$ cat src/rtl/hanoi_engine_if.sv
// Move-request and status bundle for the Tower-of-Hanoi engine.
// The engine takes the slave side; a driver or testbench takes the master side.
interface hanoi_engine_if #(
    parameter int N_DISKS = 4,
    parameter int CNT_W   = 16
);
    logic               mv_valid;
    logic               mv_ready;
    logic [1:0]         mv_from;
    logic [1:0]         mv_to;
    logic               auto_start;
    logic [N_DISKS-1:0] peg0;
    logic [N_DISKS-1:0] peg1;
    logic [N_DISKS-1:0] peg2;
    logic               mv_done;
    logic               mv_err;
    logic [1:0]         err_code;
    logic [CNT_W-1:0]   move_cnt;
    logic               busy;
    logic               solved;

    modport master (
        output mv_valid, mv_from, mv_to, auto_start,
        input  mv_ready, peg0, peg1, peg2, mv_done, mv_err, err_code,
               move_cnt, busy, solved
    );

    modport slave (
        input  mv_valid, mv_from, mv_to, auto_start,
        output mv_ready, peg0, peg1, peg2, mv_done, mv_err, err_code,
               move_cnt, busy, solved
    );
endinterface

$ cat src/rtl/hanoi_engine.sv
// Tower-of-Hanoi engine: legality-checked manual moves plus an auto-solver
// that plays the optimal sequence one move per clock.
module hanoi_engine #(
    parameter int N_DISKS = 4,
    parameter int CNT_W   = 16
) (
    input  logic            clk,
    input  logic            rst,
    hanoi_engine_if.slave   io_bus
);

    typedef enum logic {IDLE, AUTO} state_t;

    localparam logic [N_DISKS-1:0] ALL_ONES = {N_DISKS{1'b1}};
    localparam bit                 ODD_N    = (N_DISKS % 2) == 1;

    state_t             r_state;
    logic [N_DISKS-1:0] r_pegs [3];
    logic [CNT_W-1:0]   r_cnt;
    logic               r_done;
    logic               r_err;
    logic [1:0]         r_errCode;
    logic               r_busy;
    logic               r_solved;
    logic               r_phase;

    logic [N_DISKS-1:0] w_pegView [4];
    logic [1:0]         w_zeroPeg;
    logic [1:0]         w_peerA;
    logic [1:0]         w_peerB;
    logic [N_DISKS-1:0] w_aTop;
    logic [N_DISKS-1:0] w_bTop;
    logic [1:0]         w_autoFrom;
    logic [1:0]         w_autoTo;
    logic [1:0]         w_from;
    logic [1:0]         w_to;
    logic [N_DISKS-1:0] w_src;
    logic [N_DISKS-1:0] w_dst;
    logic [N_DISKS-1:0] w_srcTop;
    logic [N_DISKS-1:0] w_dstTop;
    logic [1:0]         w_code;
    logic               w_legal;
    logic               w_apply;
    logic [N_DISKS-1:0] w_next [3];

    // Peg index 3 reads as an empty peg so out-of-range requests index safely.
    assign w_pegView[0] = r_pegs[0];
    assign w_pegView[1] = r_pegs[1];
    assign w_pegView[2] = r_pegs[2];
    assign w_pegView[3] = '0;

    always_comb begin
        w_zeroPeg = 2'd0;
        if (r_pegs[1][0])
            w_zeroPeg = 2'd1;
        else if (r_pegs[2][0])
            w_zeroPeg = 2'd2;

        case (w_zeroPeg)
            2'd0:    begin w_peerA = 2'd1; w_peerB = 2'd2; end
            2'd1:    begin w_peerA = 2'd0; w_peerB = 2'd2; end
            default: begin w_peerA = 2'd0; w_peerB = 2'd1; end
        endcase

        w_aTop = w_pegView[w_peerA] & (-w_pegView[w_peerA]);
        w_bTop = w_pegView[w_peerB] & (-w_pegView[w_peerB]);

        // Odd towers cycle disk 0 backwards so the stack finishes on peg 2.
        if (!r_phase) begin
            w_autoFrom = w_zeroPeg;
            if (ODD_N)
                w_autoTo = (w_zeroPeg == 2'd0) ? 2'd2 : (w_zeroPeg == 2'd2) ? 2'd1 : 2'd0;
            else
                w_autoTo = (w_zeroPeg == 2'd0) ? 2'd1 : (w_zeroPeg == 2'd1) ? 2'd2 : 2'd0;
        end else if (w_aTop == '0 || (w_bTop != '0 && w_bTop < w_aTop)) begin
            w_autoFrom = w_peerB;
            w_autoTo   = w_peerA;
        end else begin
            w_autoFrom = w_peerA;
            w_autoTo   = w_peerB;
        end
    end

    always_comb begin
        w_from   = (r_state == AUTO) ? w_autoFrom : io_bus.mv_from;
        w_to     = (r_state == AUTO) ? w_autoTo   : io_bus.mv_to;
        w_src    = w_pegView[w_from];
        w_dst    = w_pegView[w_to];
        w_srcTop = w_src & (-w_src);
        w_dstTop = w_dst & (-w_dst);

        // Comparing one-hot tops as numbers compares the disk indices.
        w_legal = 1'b0;
        w_code  = 2'd3;
        if (w_from == 2'd3 || w_to == 2'd3 || w_from == w_to)
            w_code = 2'd3;
        else if (w_src == '0)
            w_code = 2'd1;
        else if (w_dst != '0 && w_srcTop > w_dstTop)
            w_code = 2'd2;
        else begin
            w_code  = 2'd0;
            w_legal = 1'b1;
        end

        w_apply = (r_state == AUTO) ? w_legal
                : (!io_bus.auto_start && io_bus.mv_valid && w_legal);

        for (int p = 0; p < 3; p++) begin
            w_next[p] = r_pegs[p];
            if (2'(p) == w_from)
                w_next[p] = w_next[p] & ~w_srcTop;
            if (2'(p) == w_to)
                w_next[p] = w_next[p] | w_srcTop;
        end
    end

    always_ff @(posedge clk) begin
        if (rst) begin
            r_state   <= IDLE;
            r_pegs[0] <= ALL_ONES;
            r_pegs[1] <= '0;
            r_pegs[2] <= '0;
            r_cnt     <= '0;
            r_done    <= 1'b0;
            r_err     <= 1'b0;
            r_errCode <= 2'd0;
            r_busy    <= 1'b0;
            r_solved  <= 1'b0;
            r_phase   <= 1'b0;
        end else begin
            r_done <= 1'b0;
            r_err  <= 1'b0;
            if (w_apply) begin
                for (int p = 0; p < 3; p++)
                    r_pegs[p] <= w_next[p];
                r_done   <= 1'b1;
                r_solved <= (w_next[2] == ALL_ONES);
                if (r_cnt != '1)
                    r_cnt <= r_cnt + CNT_W'(1);
            end
            case (r_state)
                IDLE: begin
                    if (io_bus.auto_start) begin
                        if (r_pegs[0] == ALL_ONES) begin
                            r_state <= AUTO;
                            r_busy  <= 1'b1;
                            r_phase <= 1'b0;
                        end else begin
                            r_err     <= 1'b1;
                            r_errCode <= 2'd0;
                        end
                    end else if (io_bus.mv_valid && !w_legal) begin
                        r_err     <= 1'b1;
                        r_errCode <= w_code;
                    end
                end
                AUTO: begin
                    r_phase <= ~r_phase;
                    if (w_next[2] == ALL_ONES) begin
                        r_state <= IDLE;
                        r_busy  <= 1'b0;
                    end
                end
                default: r_state <= IDLE;
            endcase
        end
    end

    // Structural invariants of the puzzle; ignored by synthesis.
    always_ff @(posedge clk) begin
        if (!rst) begin
            assert ((r_pegs[0] & r_pegs[1]) == '0 && (r_pegs[0] & r_pegs[2]) == '0
                    && (r_pegs[1] & r_pegs[2]) == '0);
            assert ((r_pegs[0] | r_pegs[1] | r_pegs[2]) == ALL_ONES);
            assert (!(r_done && r_err));
            if (r_state == AUTO)
                assert (w_legal);
        end
    end

    assign io_bus.mv_ready = (r_state == IDLE) && !rst;
    assign io_bus.peg0     = r_pegs[0];
    assign io_bus.peg1     = r_pegs[1];
    assign io_bus.peg2     = r_pegs[2];
    assign io_bus.mv_done  = r_done;
    assign io_bus.mv_err   = r_err;
    assign io_bus.err_code = r_errCode;
    assign io_bus.move_cnt = r_cnt;
    assign io_bus.busy     = r_busy;
    assign io_bus.solved   = r_solved;

endmodule

$ cat src/flat_wrapper.sv
// flat-port wrapper written by rule: the top's interface ports become plain ports
module hanoi_engine_flat 
#(
    parameter int N_DISKS = 4,
    parameter int CNT_W   = 16
)
  (clk, rst, io_bus_mv_valid, io_bus_mv_from, io_bus_mv_to, io_bus_auto_start, io_bus_mv_ready, io_bus_peg0, io_bus_peg1, io_bus_peg2, io_bus_mv_done, io_bus_mv_err, io_bus_err_code, io_bus_move_cnt, io_bus_busy, io_bus_solved);
  hanoi_engine_if #(.N_DISKS(N_DISKS), .CNT_W(CNT_W)) io_bus_i ();
  input  logic clk;
  input  logic rst;
  input wire logic [$bits(io_bus_i.mv_valid)-1:0] io_bus_mv_valid;
  input wire logic [$bits(io_bus_i.mv_from)-1:0] io_bus_mv_from;
  input wire logic [$bits(io_bus_i.mv_to)-1:0] io_bus_mv_to;
  input wire logic [$bits(io_bus_i.auto_start)-1:0] io_bus_auto_start;
  output wire logic [$bits(io_bus_i.mv_ready)-1:0] io_bus_mv_ready;
  output wire logic [$bits(io_bus_i.peg0)-1:0] io_bus_peg0;
  output wire logic [$bits(io_bus_i.peg1)-1:0] io_bus_peg1;
  output wire logic [$bits(io_bus_i.peg2)-1:0] io_bus_peg2;
  output wire logic [$bits(io_bus_i.mv_done)-1:0] io_bus_mv_done;
  output wire logic [$bits(io_bus_i.mv_err)-1:0] io_bus_mv_err;
  output wire logic [$bits(io_bus_i.err_code)-1:0] io_bus_err_code;
  output wire logic [$bits(io_bus_i.move_cnt)-1:0] io_bus_move_cnt;
  output wire logic [$bits(io_bus_i.busy)-1:0] io_bus_busy;
  output wire logic [$bits(io_bus_i.solved)-1:0] io_bus_solved;
  assign io_bus_i.mv_valid = io_bus_mv_valid;
  assign io_bus_i.mv_from = io_bus_mv_from;
  assign io_bus_i.mv_to = io_bus_mv_to;
  assign io_bus_i.auto_start = io_bus_auto_start;
  assign io_bus_mv_ready = io_bus_i.mv_ready;
  assign io_bus_peg0 = io_bus_i.peg0;
  assign io_bus_peg1 = io_bus_i.peg1;
  assign io_bus_peg2 = io_bus_i.peg2;
  assign io_bus_mv_done = io_bus_i.mv_done;
  assign io_bus_mv_err = io_bus_i.mv_err;
  assign io_bus_err_code = io_bus_i.err_code;
  assign io_bus_move_cnt = io_bus_i.move_cnt;
  assign io_bus_busy = io_bus_i.busy;
  assign io_bus_solved = io_bus_i.solved;
  hanoi_engine #(.N_DISKS(N_DISKS), .CNT_W(CNT_W)) u_core (.clk(clk), .rst(rst), .io_bus(io_bus_i));
endmodule
$ cat config.mk
export PLATFORM = asap7
export DESIGN_NAME = hanoi_engine_flat
export DESIGN_NICKNAME = d
export VERILOG_FILES = /design/src/rtl/hanoi_engine_if.sv /design/src/rtl/hanoi_engine.sv /design/src/flat_wrapper.sv
export SDC_FILE = /design/constraint.sdc
export NUM_CORES = 1
export LEC_CHECK = 0
export ABC_AREA = 1
export BUFFER_PORTS_ARGS = -buffer_cell BUFx2_ASAP7_75t_R
export CAP_MARGIN = 0
export CELL_PAD_IN_SITES_DETAIL_PLACEMENT = 0
export CELL_PAD_IN_SITES_GLOBAL_PLACEMENT = 1
export CORE_MARGIN = 2
export CORE_UTILIZATION = 25
export CORNER = BC
export CTS_CLUSTER_DIAMETER = 20
export DETAILED_ROUTE_END_ITERATION = 12
export PLACE_DENSITY_LB_ADDON = 0.1
export SLEW_MARGIN = 20
export SYNTH_ARGS = -nofsm -noshare
export SYNTH_HDL_FRONTEND = slang
export SYNTH_SLANG_ARGS = --single-unit
$ cat constraint.sdc
# times in ps, capacitances in fF
create_clock -name clk -period 640 [get_ports clk]
set_input_delay 128 -clock clk [delete_from_list [all_inputs] [get_ports clk]]
set_output_delay 128 -clock clk [all_outputs]
set_load 5 [all_outputs]
==> results.toml, run 1 <==
[run_status]
run_status = "completed"

[job]
cap_violations = 0

[critical_path]
worstSetupPathType = "reg2reg"
worstReg2RegEnd = "u_core.io_bus.move_cnt[5]"
endpoint = "u_core.io_bus.move_cnt[5]"
cpPeakStageDelay_ps = 70
cp_data_required_time_ps = 669
cp_slowest_cell = "DFFHQNx1"
critPathCaptureType = "flip-flop"
worst-endpoint-arrival_ps = 521
critical_path_peak_fanout = 16
worst_path_most_repeated_cell = "AOI21x1"
ff2ff_path_depth = 20
worst_r2r_startpoint = "u_core.r_pegs[0][4]"
crit_path_start_kind = "flip-flop"
startpoint = "u_core.r_pegs[0][4]"
timing.reg2reg.setup_slack_ps = 148
worst_path_cell_chain = "INVx8, NOR2x2, INVx2, AOI21x1, NOR2x1, AOI21x1, NOR2x1, AOI21x1, INVx5, NAND2x2, NOR2x2, AOI21x1, NAND2x2, INVx3, AOI21x1, OAI21x1, NOR2x2, NAND2x2, NAND2x1, AOI21x1"

[clocking]
clock_root_cell = "BUFx4"
tritoncts_num_sinks = 36
clock_tree.buffer_depth = 2
clkLatencyLatePin_ps = 44
cts_hold_buffers = 0
post-cts-setup-buffer-count = 0
cts_resized = 0
cts_buffers = 5
clkSlewWorstSetupHoldPaths_ps = 19
tritoncts = "built"
cts_htree_levels = 2

[sta]
tightest_slew_ps = 99.91
max_freq_ghz = 2.033
grt_setup_unrepaired = "no"
timing.slew.headroom_pct = 68.78
fin_crit_ps = 492.0
finalCritPeriodShare_pct = 76.87
fin_setup_tns_ps = 0
fin_worst_skew_ps = 3.727
slew_viol_final = 0
setup_viol = 0
timing_hold_violations_final = 0

[route]
drt_first_iter_violations = 33
drt_pass_1_iters = 3
postRouteAntennaNets = 0
post_route_wl_um = 1092
m4RoutedLength_um = 57
sum_of_m3_wire_segment_lengths_after_detailed_routing_um = 517
avgViaCountPerCell = 6.067
m2_length_um = 481
drc_errors_left = 0
dr_total_vias = 3082
post_drt_wl_per_cell_um = 2.150
top_signal_layer_used = "M5"

[cells_and_area]
syn_to_final_growth_pct = 11.29
layout.nets = 419
layout-drive-gt1-share_pct = 29.13
post_layout_nonfiller_instances = 508
num_antenna_cells = 0
final.fill_count = 864

[global_route]
largest_net_degree_at_the_start_of_global_routing = 19
global_route.usage.total_pct = 4.456
first_global_vias = 2958
grt_overflow_total = 0
grt_first_pass_wirelength_um = 1662

[worst_hold_path]
holdCritPathClass = "reg2reg"

[placement]
place_inst = 500
gp_congestion = 0.5452
place.detailed.hpwl_um = 896.5
port-buffer-count = 42

[floorplanning]
fp.dieArea_um2 = 302.3
design.portCount = 43
die_height_um = 17.39
placementRows = 48
initial_util_pct = 26.02
fp.coreArea_um2 = 172.2
chip_width_um = 17.39

[pwr]
vdd.ir_drop.worst_mv = 1.050
leakage_power_figure_uw = 0.03154
pwr_density_cell_mw_per_mm2 = 5089

[synth]
synth.largest_area_cell = "DFFHQNx1"
seq_area_frac_synth_pct = 23.43
synth_fp_nets = 386
synthesis.area_per_instance_um2 = 0.1185
ys_ff_latch = 36
synth_cell_type_count = 33
post_synth_inst_count = 378
netlist_top_cells_count = "NAND2x1 (52), INVx1 (48), NOR2x1 (44)"
synth_warn = 1
asyncSetResetFlopFracSynth_pct = 0
synth.area.top_cells = "DFFHQNx1 (23%), AOI21x1 (11%), NAND2x1 (10%)"
ys.flop_type = "DFFHQNx1"
synthDominantCellAreaShare_pct = 23.43
synth_area_um2 = 44.80
yosysMostFrequentCell = "NAND2x1"
[sequential cells by signal, summed over array words and instances, names as in the netlist]
| register | flops |
|---|---|
| u_core.io_bus.busy | 1 |
| u_core.io_bus.err_code | 2 |
| u_core.io_bus.move_cnt | 16 |
| u_core.io_bus.mv_done | 1 |
| u_core.io_bus.mv_err | 1 |
| u_core.io_bus.solved | 1 |
| u_core.r_pegs | 12 |
| u_core.r_phase | 1 |
| u_core.r_state | 1 |
[critical path: cells and delay by family, from the launching register on]
| family | cells | cell delay, ps |
|---|---|---|
| buffers and inverters | 4 | 45 |
| AOI/OAI and AO/OA | 7 | 143 |
| and+or+nand+nor | 9 | 206 |
| DFF | 1 | 70 |
[logic make-up after synthesis]
kind of cell    after synthesis  share of synthesized area (%)
simple gates                144                          32.83
buf+inv                      81                          11.36
xor+xnor                     14                          5.011
compound gates              103                          27.37
flops                        36                          23.43
[stage by stage]
stage / hold WS (ps) / instance area [µm²] / util [%] / worst slack, ps / power [µW]
finish: 36.27 / 49.86 / 28.96 / 148.0 / 253.8
global route: 37.76 / 49.86 / 28.96 / 127.5 / 263.6
CTS: 36.24 / 49.86 / 28.96 / 151.1 / 257.4
detailed placement: 36.05 / 48.97 / 28.45 / 151.6 / 194.7
global placement: 36.10 / 48.97 / 28.45 / 154.7 / 195.2
floorplan: 35.07 / 44.80 / - / 251.2 / 185.2
[placed cells by master (no fill, tap or decap), drive strengths merged]
cell type,netlist,final
INV,65,66
NAND2,63,63
BUF,16,49
NOR2,47,47
AOI21,41,41
DFFHQN,36,36
OAI21,31,31
NAND3,16,16
XOR2,13,13
AND2,11,11
OA21,9,9
OAI22,9,9
AOI22,7,7
AO21,5,5
AND3,3,3
NOR3,1,1
OR2,1,1
XNOR2,1,1
AND5,1,1
OR4,1,1
OA22,1,1
[how the worst min path moves through the flow]
stage / start / slack (ps) / to / cells past startpoint
2_1_floorplan: u_core.io_bus.move_cnt[15] / 35 / u_core.io_bus.move_cnt[15] / 1
3_3_place_gp: u_core.io_bus.move_cnt[15] / 36 / u_core.io_bus.move_cnt[15] / 1
3_5_place_dp: u_core.io_bus.move_cnt[15] / 36 / u_core.io_bus.move_cnt[15] / 1
4_1_cts: u_core.io_bus.move_cnt[15] / 36 / u_core.io_bus.move_cnt[15] / 1
5_1_grt: u_core.io_bus.move_cnt[15] / 38 / u_core.io_bus.move_cnt[15] / 1
6_report: u_core.io_bus.move_cnt[15] / 36 / u_core.io_bus.move_cnt[15] / 1
[metal layers]
layer / track usage (%) / vias up
M6: 0 / 0
M7: 0 / -
M5: 1.374 / 0
M2: 10.11 / 1691
M1: - / 1263
M4: 1.462 / 31
M3: 8.641 / 97
[where the power goes]
part | internal [µW] | switching (µW)
Clock | 32.0 | 31.2
Combinational | 27.7 | 69.0
Sequential | 89.0 | 4.70
Total | 149 | 105
[final cells by class]
type	instances	area [µm²]	area share, %
multi-input combinational	261	29.22	58.60
sequential	36	10.50	21.05
inverter	65	3.397	6.813
timing repair buffer	42	3.062	6.140
tap	96	2.799	5.614
clock buffer	7	0.8165	1.637
clock inverter	1	0.07290	0.1462
Note: power is estimated with default switching activity, not from simulation.
==> run 2, diff against run 1 <==
==> constraint.sdc (replaced) <==
# times in ps, capacitances in fF
create_clock -name clk -period 510 [get_ports clk]
set_input_delay 102 -clock clk [delete_from_list [all_inputs] [get_ports clk]]
set_output_delay 102 -clock clk [all_outputs]
set_load 5 [all_outputs]
==> run 2 against run 1 <==
Effect of this change:
- non-clock buffer count increased by 3
- design area increased by 0.53%
- clock skew is 0.46 ps lower
- cell count is 0.59% higher
- maximum frequency grew 9.7%
- register-to-register slack worse by 86 ps
- largest cell class unchanged
- largest power group unchanged
==> results.toml, run 2 (synthesized netlist as in run 1, its figures left out) <==
[sta]
fin_worst_skew_ps = 3.265
timing.hold.ws_ps = 36.61
tightest_slew_ps = 99.96
timing_hold_violations_final = 0
grt_setup_unrepaired = "no"
timing.slew.headroom_pct = 68.76
fin_setup_tns_ps = 0
finalCritPeriodShare_pct = 87.91
setup_viol = 0
fin_crit_ps = 448.4
max_freq_ghz = 2.230
slew_viol_final = 0

[clocking]
cts_resized = 0
cts_htree_levels = 2
clock_tree.buffer_depth = 2
cts_buffers = 5
tritoncts = "built"
tritoncts_num_sinks = 36
post-cts-setup-buffer-count = 0
cts_hold_buffers = 0
clkSlewWorstSetupHoldPaths_ps = 18
clock_root_cell = "BUFx4"
clkLatencyLatePin_ps = 43

[cells_and_area]
largest_register_ffs = 16
num_antenna_cells = 0
layout.cells.most_common = "NAND2x1"
layout-drive-gt1-share_pct = 29.64
syn_to_final_growth_pct = 11.88
layout.nets = 422
layout_common_cells = "NAND2x1 (52), INVx1 (48), NOR2x1 (44)"
post_layout_nonfiller_instances = 511

[route]
dr_total_vias = 3117
m2_length_um = 470
m4RoutedLength_um = 66
post_route_wl_um = 1096
postRouteAntennaNets = 0
post_drt_wl_per_cell_um = 2.145
sum_of_m3_wire_segment_lengths_after_detailed_routing_um = 522
avgViaCountPerCell = 6.100
drc_errors_left = 0
drt_pass_1_iters = 3
drt_first_iter_violations = 47

[global_route]
global_route.usage.total_pct = 4.501
grt_overflow_total = 0
first_global_vias = 2966
grt_first_pass_wirelength_um = 1672
largest_net_degree_at_the_start_of_global_routing = 19

[run_status]
run_status = "completed"

[critical_path]
critical_path_peak_fanout = 16
worstSetupPathDepth = 17
cp_data_required_time_ps = 541
cpPeakStageDelay_ps = 70
ff2ff_path_depth = 17
worst_path_cell_chain = "NAND2x1, INVx1, AOI21x1, OAI21x1, AOI21x1, OAI21x1, NAND2x2, NOR2x2, AOI21x1, NAND2x2, INVx3, AOI21x1, OAI21x1, NOR2x2, NAND2x2, NAND2x1, AOI21x1"
worstSetupPathType = "reg2reg"
worst-endpoint-arrival_ps = 480
worst_path_most_repeated_cell = "AOI21x1"
cp_slowest_cell = "DFFHQNx1"
crit_path_start_kind = "flip-flop"
critPathTopFamily = "simple AND/OR/NAND/NOR gates"
critPathCaptureType = "flip-flop"
timing.critical_path.buf_inv = 2

[placement]
port-buffer-count = 42
place.detailed.hpwl_um = 890.8
place_inst = 503
gp_congestion = 0.5533

[pwr]
pwr_density_cell_mw_per_mm2 = 6404
leakage_power_figure_uw = 0.03176
vdd.ir_drop.worst_mv = 1.098

[floorplanning]
fp.dieArea_um2 = 302.3
die_height_um = 17.39
initial_util_pct = 26.02
placementRows = 48
design.portCount = 43
chip_width_um = 17.39
fp.coreArea_um2 = 172.2

[worst_hold_path]
holdCritPathClass = "reg2reg"
worstHoldPathCells = 1

[job]
cap_violations = 0
-- run 2: changes by cell type in the layout (fill, tap and decap cells not counted) --
cell / before / now
BUFx3: 0 / 3
-- run 2: per-layer routing --
| layer | part of all wire, % | track usage, % | vias to the layer above |
|---|---|---|---|
| M4 | 6.0 | 1.605 | 29 |
| M2 | 43 | 10.05 | 1715 |
| M3 | 48 | 8.838 | 104 |
| M6 | 0 | 0 | 0 |
| M1 | - | - | 1269 |
| M7 | 0 | 0 | - |
| M5 | 3.3 | 1.307 | 0 |
-- run 2: worst paths after layout --
check,start,endpoint,slack [ps]
setup / recovery,u_core.r_pegs[0][8],u_core.io_bus.move_cnt[6],62
hold / removal,u_core.io_bus.move_cnt[15],u_core.io_bus.move_cnt[15],37
setup reg to reg,u_core.r_pegs[0][8],u_core.io_bus.move_cnt[6],62
hold reg to reg,u_core.io_bus.move_cnt[15],u_core.io_bus.move_cnt[15],37
-- run 2: layout make-up --
cell class	count	area (µm²)
Clock buffer	7	0.8165
Clock inverter	1	0.07290
Fill cell	863	122.0
Multi-Input combinational cell	261	29.22
Sequential cell	36	10.50
Timing Repair Buffer	45	3.324
Tap cell	96	2.799
Inverter	65	3.397
-- run 2: power breakdown --
group          switching (µW)  internal (µW)  leakage, µW  total [µW]
registers                5.80            112      0.00576         118
clock network            39.7           40.2     0.000701        79.9
logic                    87.5           36.0       0.0253         124
-- run 2: stage by stage --
stage / power, µW / cell area (µm²) / worst slack (ps) / utilization, %
3_5_place_dp: 246.3 / 49.24 / 61.05 / 28.60
4_1_cts: 325.5 / 50.13 / 61.14 / 29.12
5_1_grt: 334.0 / 50.13 / 41.31 / 29.12
6_report: 321.0 / 50.13 / 61.64 / 29.12
3_3_place_gp: 247.6 / 49.24 / 65.76 / 28.60
2_1_floorplan: 232.4 / 44.80 / 130.1 / -
==> run 3, diff against run 2 <==
==> constraint.sdc (replaced) <==
# times in ps, capacitances in fF
create_clock -name clk -period 500 [get_ports clk]
set_input_delay 100 -clock clk [delete_from_list [all_inputs] [get_ports clk]]
set_output_delay 100 -clock clk [all_outputs]
set_load 5 [all_outputs]
==> run 3 against run 2 <==
Effect of this change:
- register-to-register slack got worse by 6 ps
- routed wire length barely moved
- flip-flop and latch count unchanged
- clock-buffer cell count increased by 1
- critical path depth grew 3
- worst setup slack lost 6.0 ps
- critical endpoint is now u_core.io_bus.move_cnt[5]
- highest routed layer unchanged
==> results.toml, run 3 (synthesized netlist as in run 1, its figures left out) <==
[route]
drt_first_iter_violations = 30
post_drt_wl_per_cell_um = 2.147
dr_total_vias = 3110
postRouteAntennaNets = 0
avgViaCountPerCell = 6.098
drc_errors_left = 0
drt_pass_1_iters = 2
post_route_wl_um = 1095

[sta]
tightest_slew_ps = 102.6
final.setup.worst_slack_ps = 55.65
grt_setup_unrepaired = "no"
timing_hold_violations_final = 0
fin_crit_ps = 444.4
slew_viol_final = 0
fin_setup_tns_ps = 0
timing.slew.headroom_pct = 67.95
max_freq_ghz = 2.250
finalCritPeriodShare_pct = 88.87
fin_worst_skew_ps = 3.432
setup_viol = 0

[run_status]
run_status = "completed"

[critical_path]
cp_slowest_cell = "DFFHQNx1"
critPathTopFamily = "simple AND/OR/NAND/NOR gates"
critical_path_peak_fanout = 16
worst_path_most_repeated_cell = "AOI21x1"
worst-endpoint-arrival_ps = 474
crit_path_start_kind = "flip-flop"
cpPeakStageDelay_ps = 70
cp_data_required_time_ps = 529
worst_r2r_startpoint = "u_core.r_pegs[0][4]"
worstReg2RegEnd = "u_core.io_bus.move_cnt[5]"
critPathCaptureType = "flip-flop"
startpoint = "u_core.r_pegs[0][4]"
worst_path_cell_chain = "INVx8, NOR2x2, INVx2, AOI21x1, NOR2x1, AOI21x1, NOR2x1, AOI21x1, INVx5, NAND2x2, NOR2x2, AOI21x1, NAND2x2, INVx3, AOI21x1, OAI21x1, NOR2x2, NAND2x2, NAND2x1, AOI21x1"
timing.critical_path.buf_inv = 4
worstSetupPathType = "reg2reg"
timing.reg2reg.setup_slack_ps = 56
ff2ff_path_depth = 20

[placement]
place_inst = 502
gp_congestion = 0.5500
port-buffer-count = 42
place.detailed.hpwl_um = 895
dp_slack_ps = 55.28

[floorplanning]
die_height_um = 17.39
placementRows = 48
fp.dieArea_um2 = 302.3
fp.coreArea_um2 = 172.2
design.portCount = 43
chip_width_um = 17.39
initial_util_pct = 26.02

[global_route]
first_global_vias = 2961
grt_first_pass_wirelength_um = 1674
grt_overflow_total = 0
global_route.usage.total_pct = 4.462
largest_net_degree_at_the_start_of_global_routing = 19

[clocking]
tritoncts_num_sinks = 36
cts_htree_levels = 2
tritoncts = "built"
clkSlewWorstSetupHoldPaths_ps = 18
clock_tree.buffer_depth = 2
cts_resized = 0
cts_buffers = 5
cts_hold_buffers = 0
post-cts-setup-buffer-count = 0
clock_root_cell = "BUFx4"
clkLatencyLatePin_ps = 43

[pwr]
vdd.ir_drop.worst_mv = 1.388
leakage_power_figure_uw = 0.03196
pwr_density_cell_mw_per_mm2 = 6844

[cells_and_area]
num_antenna_cells = 0
syn_to_final_growth_pct = 12.24
layout_common_cells = "NAND2x1 (52), INVx1 (48), NOR2x1 (44)"
layout.cells.most_common = "NAND2x1"
post_layout_nonfiller_instances = 510
layout-drive-gt1-share_pct = 29.47
largest_register_ffs = 16
layout.nets = 421

[worst_hold_path]
hold_path_startpoint = "u_core.io_bus.move_cnt[15]"
timing.hold.worst_endpoint = "u_core.io_bus.move_cnt[15]"
worstHoldPathCells = 1
holdCritPathClass = "reg2reg"

[job]
cap_violations = 0
-- run 3: layout make-up --
class,instances,area [µm²]
inverters,65,3.397
well taps,96,2.799
flip-flops and latches,36,10.50
multi-input cells,261,29.22
clock buffers,8,1.137
repair buffers,44,3.237
fillers,842,121.9
-- run 3: stage by stage --
stage	total power (µW)	area [µm²]	utilization [%]	hold slack, ps
after detailed placement	251.2	49.15	28.55	35.95
after floorplan	237.1	44.80	-	35.07
final	344.2	50.29	29.21	36.76
after CTS	348.1	50.29	29.21	36.84
after global placement	252.4	49.15	28.55	36.09
after global routing	356.7	50.29	29.21	37.30
-- run 3: worst reg2reg max path: cells and delay by family (launching register included) --
family	cells	stage delay, ps
and+or+nand+nor	9	165
AOI/OAI and AO/OA	7	144
buffers and inverters	4	53
DFF	1	70
-- run 3: worst max path at each step --
stage               slack [ps]                         to  depth (start not counted)
floorplan                  120  u_core.io_bus.move_cnt[9]                         22
global placement            59  u_core.io_bus.move_cnt[0]                         19
detailed placement          55  u_core.io_bus.move_cnt[0]                         19
CTS                         56  u_core.io_bus.move_cnt[5]                         20
global route                36  u_core.io_bus.move_cnt[0]                         19
finish                      56  u_core.io_bus.move_cnt[5]                         20
-- run 3: layer usage --
| layer | routed length, µm | global-route usage (%) | share of wire (%) | up-vias |
|---|---|---|---|---|
| M4 | 57 | 1.592 | 5.2 | 31 |
| M6 | 0 | 0 | 0 | 0 |
| M3 | 519 | 8.591 | 47 | 96 |
| M2 | 485 | 10.26 | 44 | 1716 |
| M5 | 32 | 1.173 | 2.9 | 0 |
| M1 | - | - | - | 1267 |
| M7 | 0 | 0 | 0 | - |
-- run 3: report_power, final --
group          switching [µW]  internal [µW]
clock network            40.7           57.9
registers                5.81            114
logic                    89.2           36.6
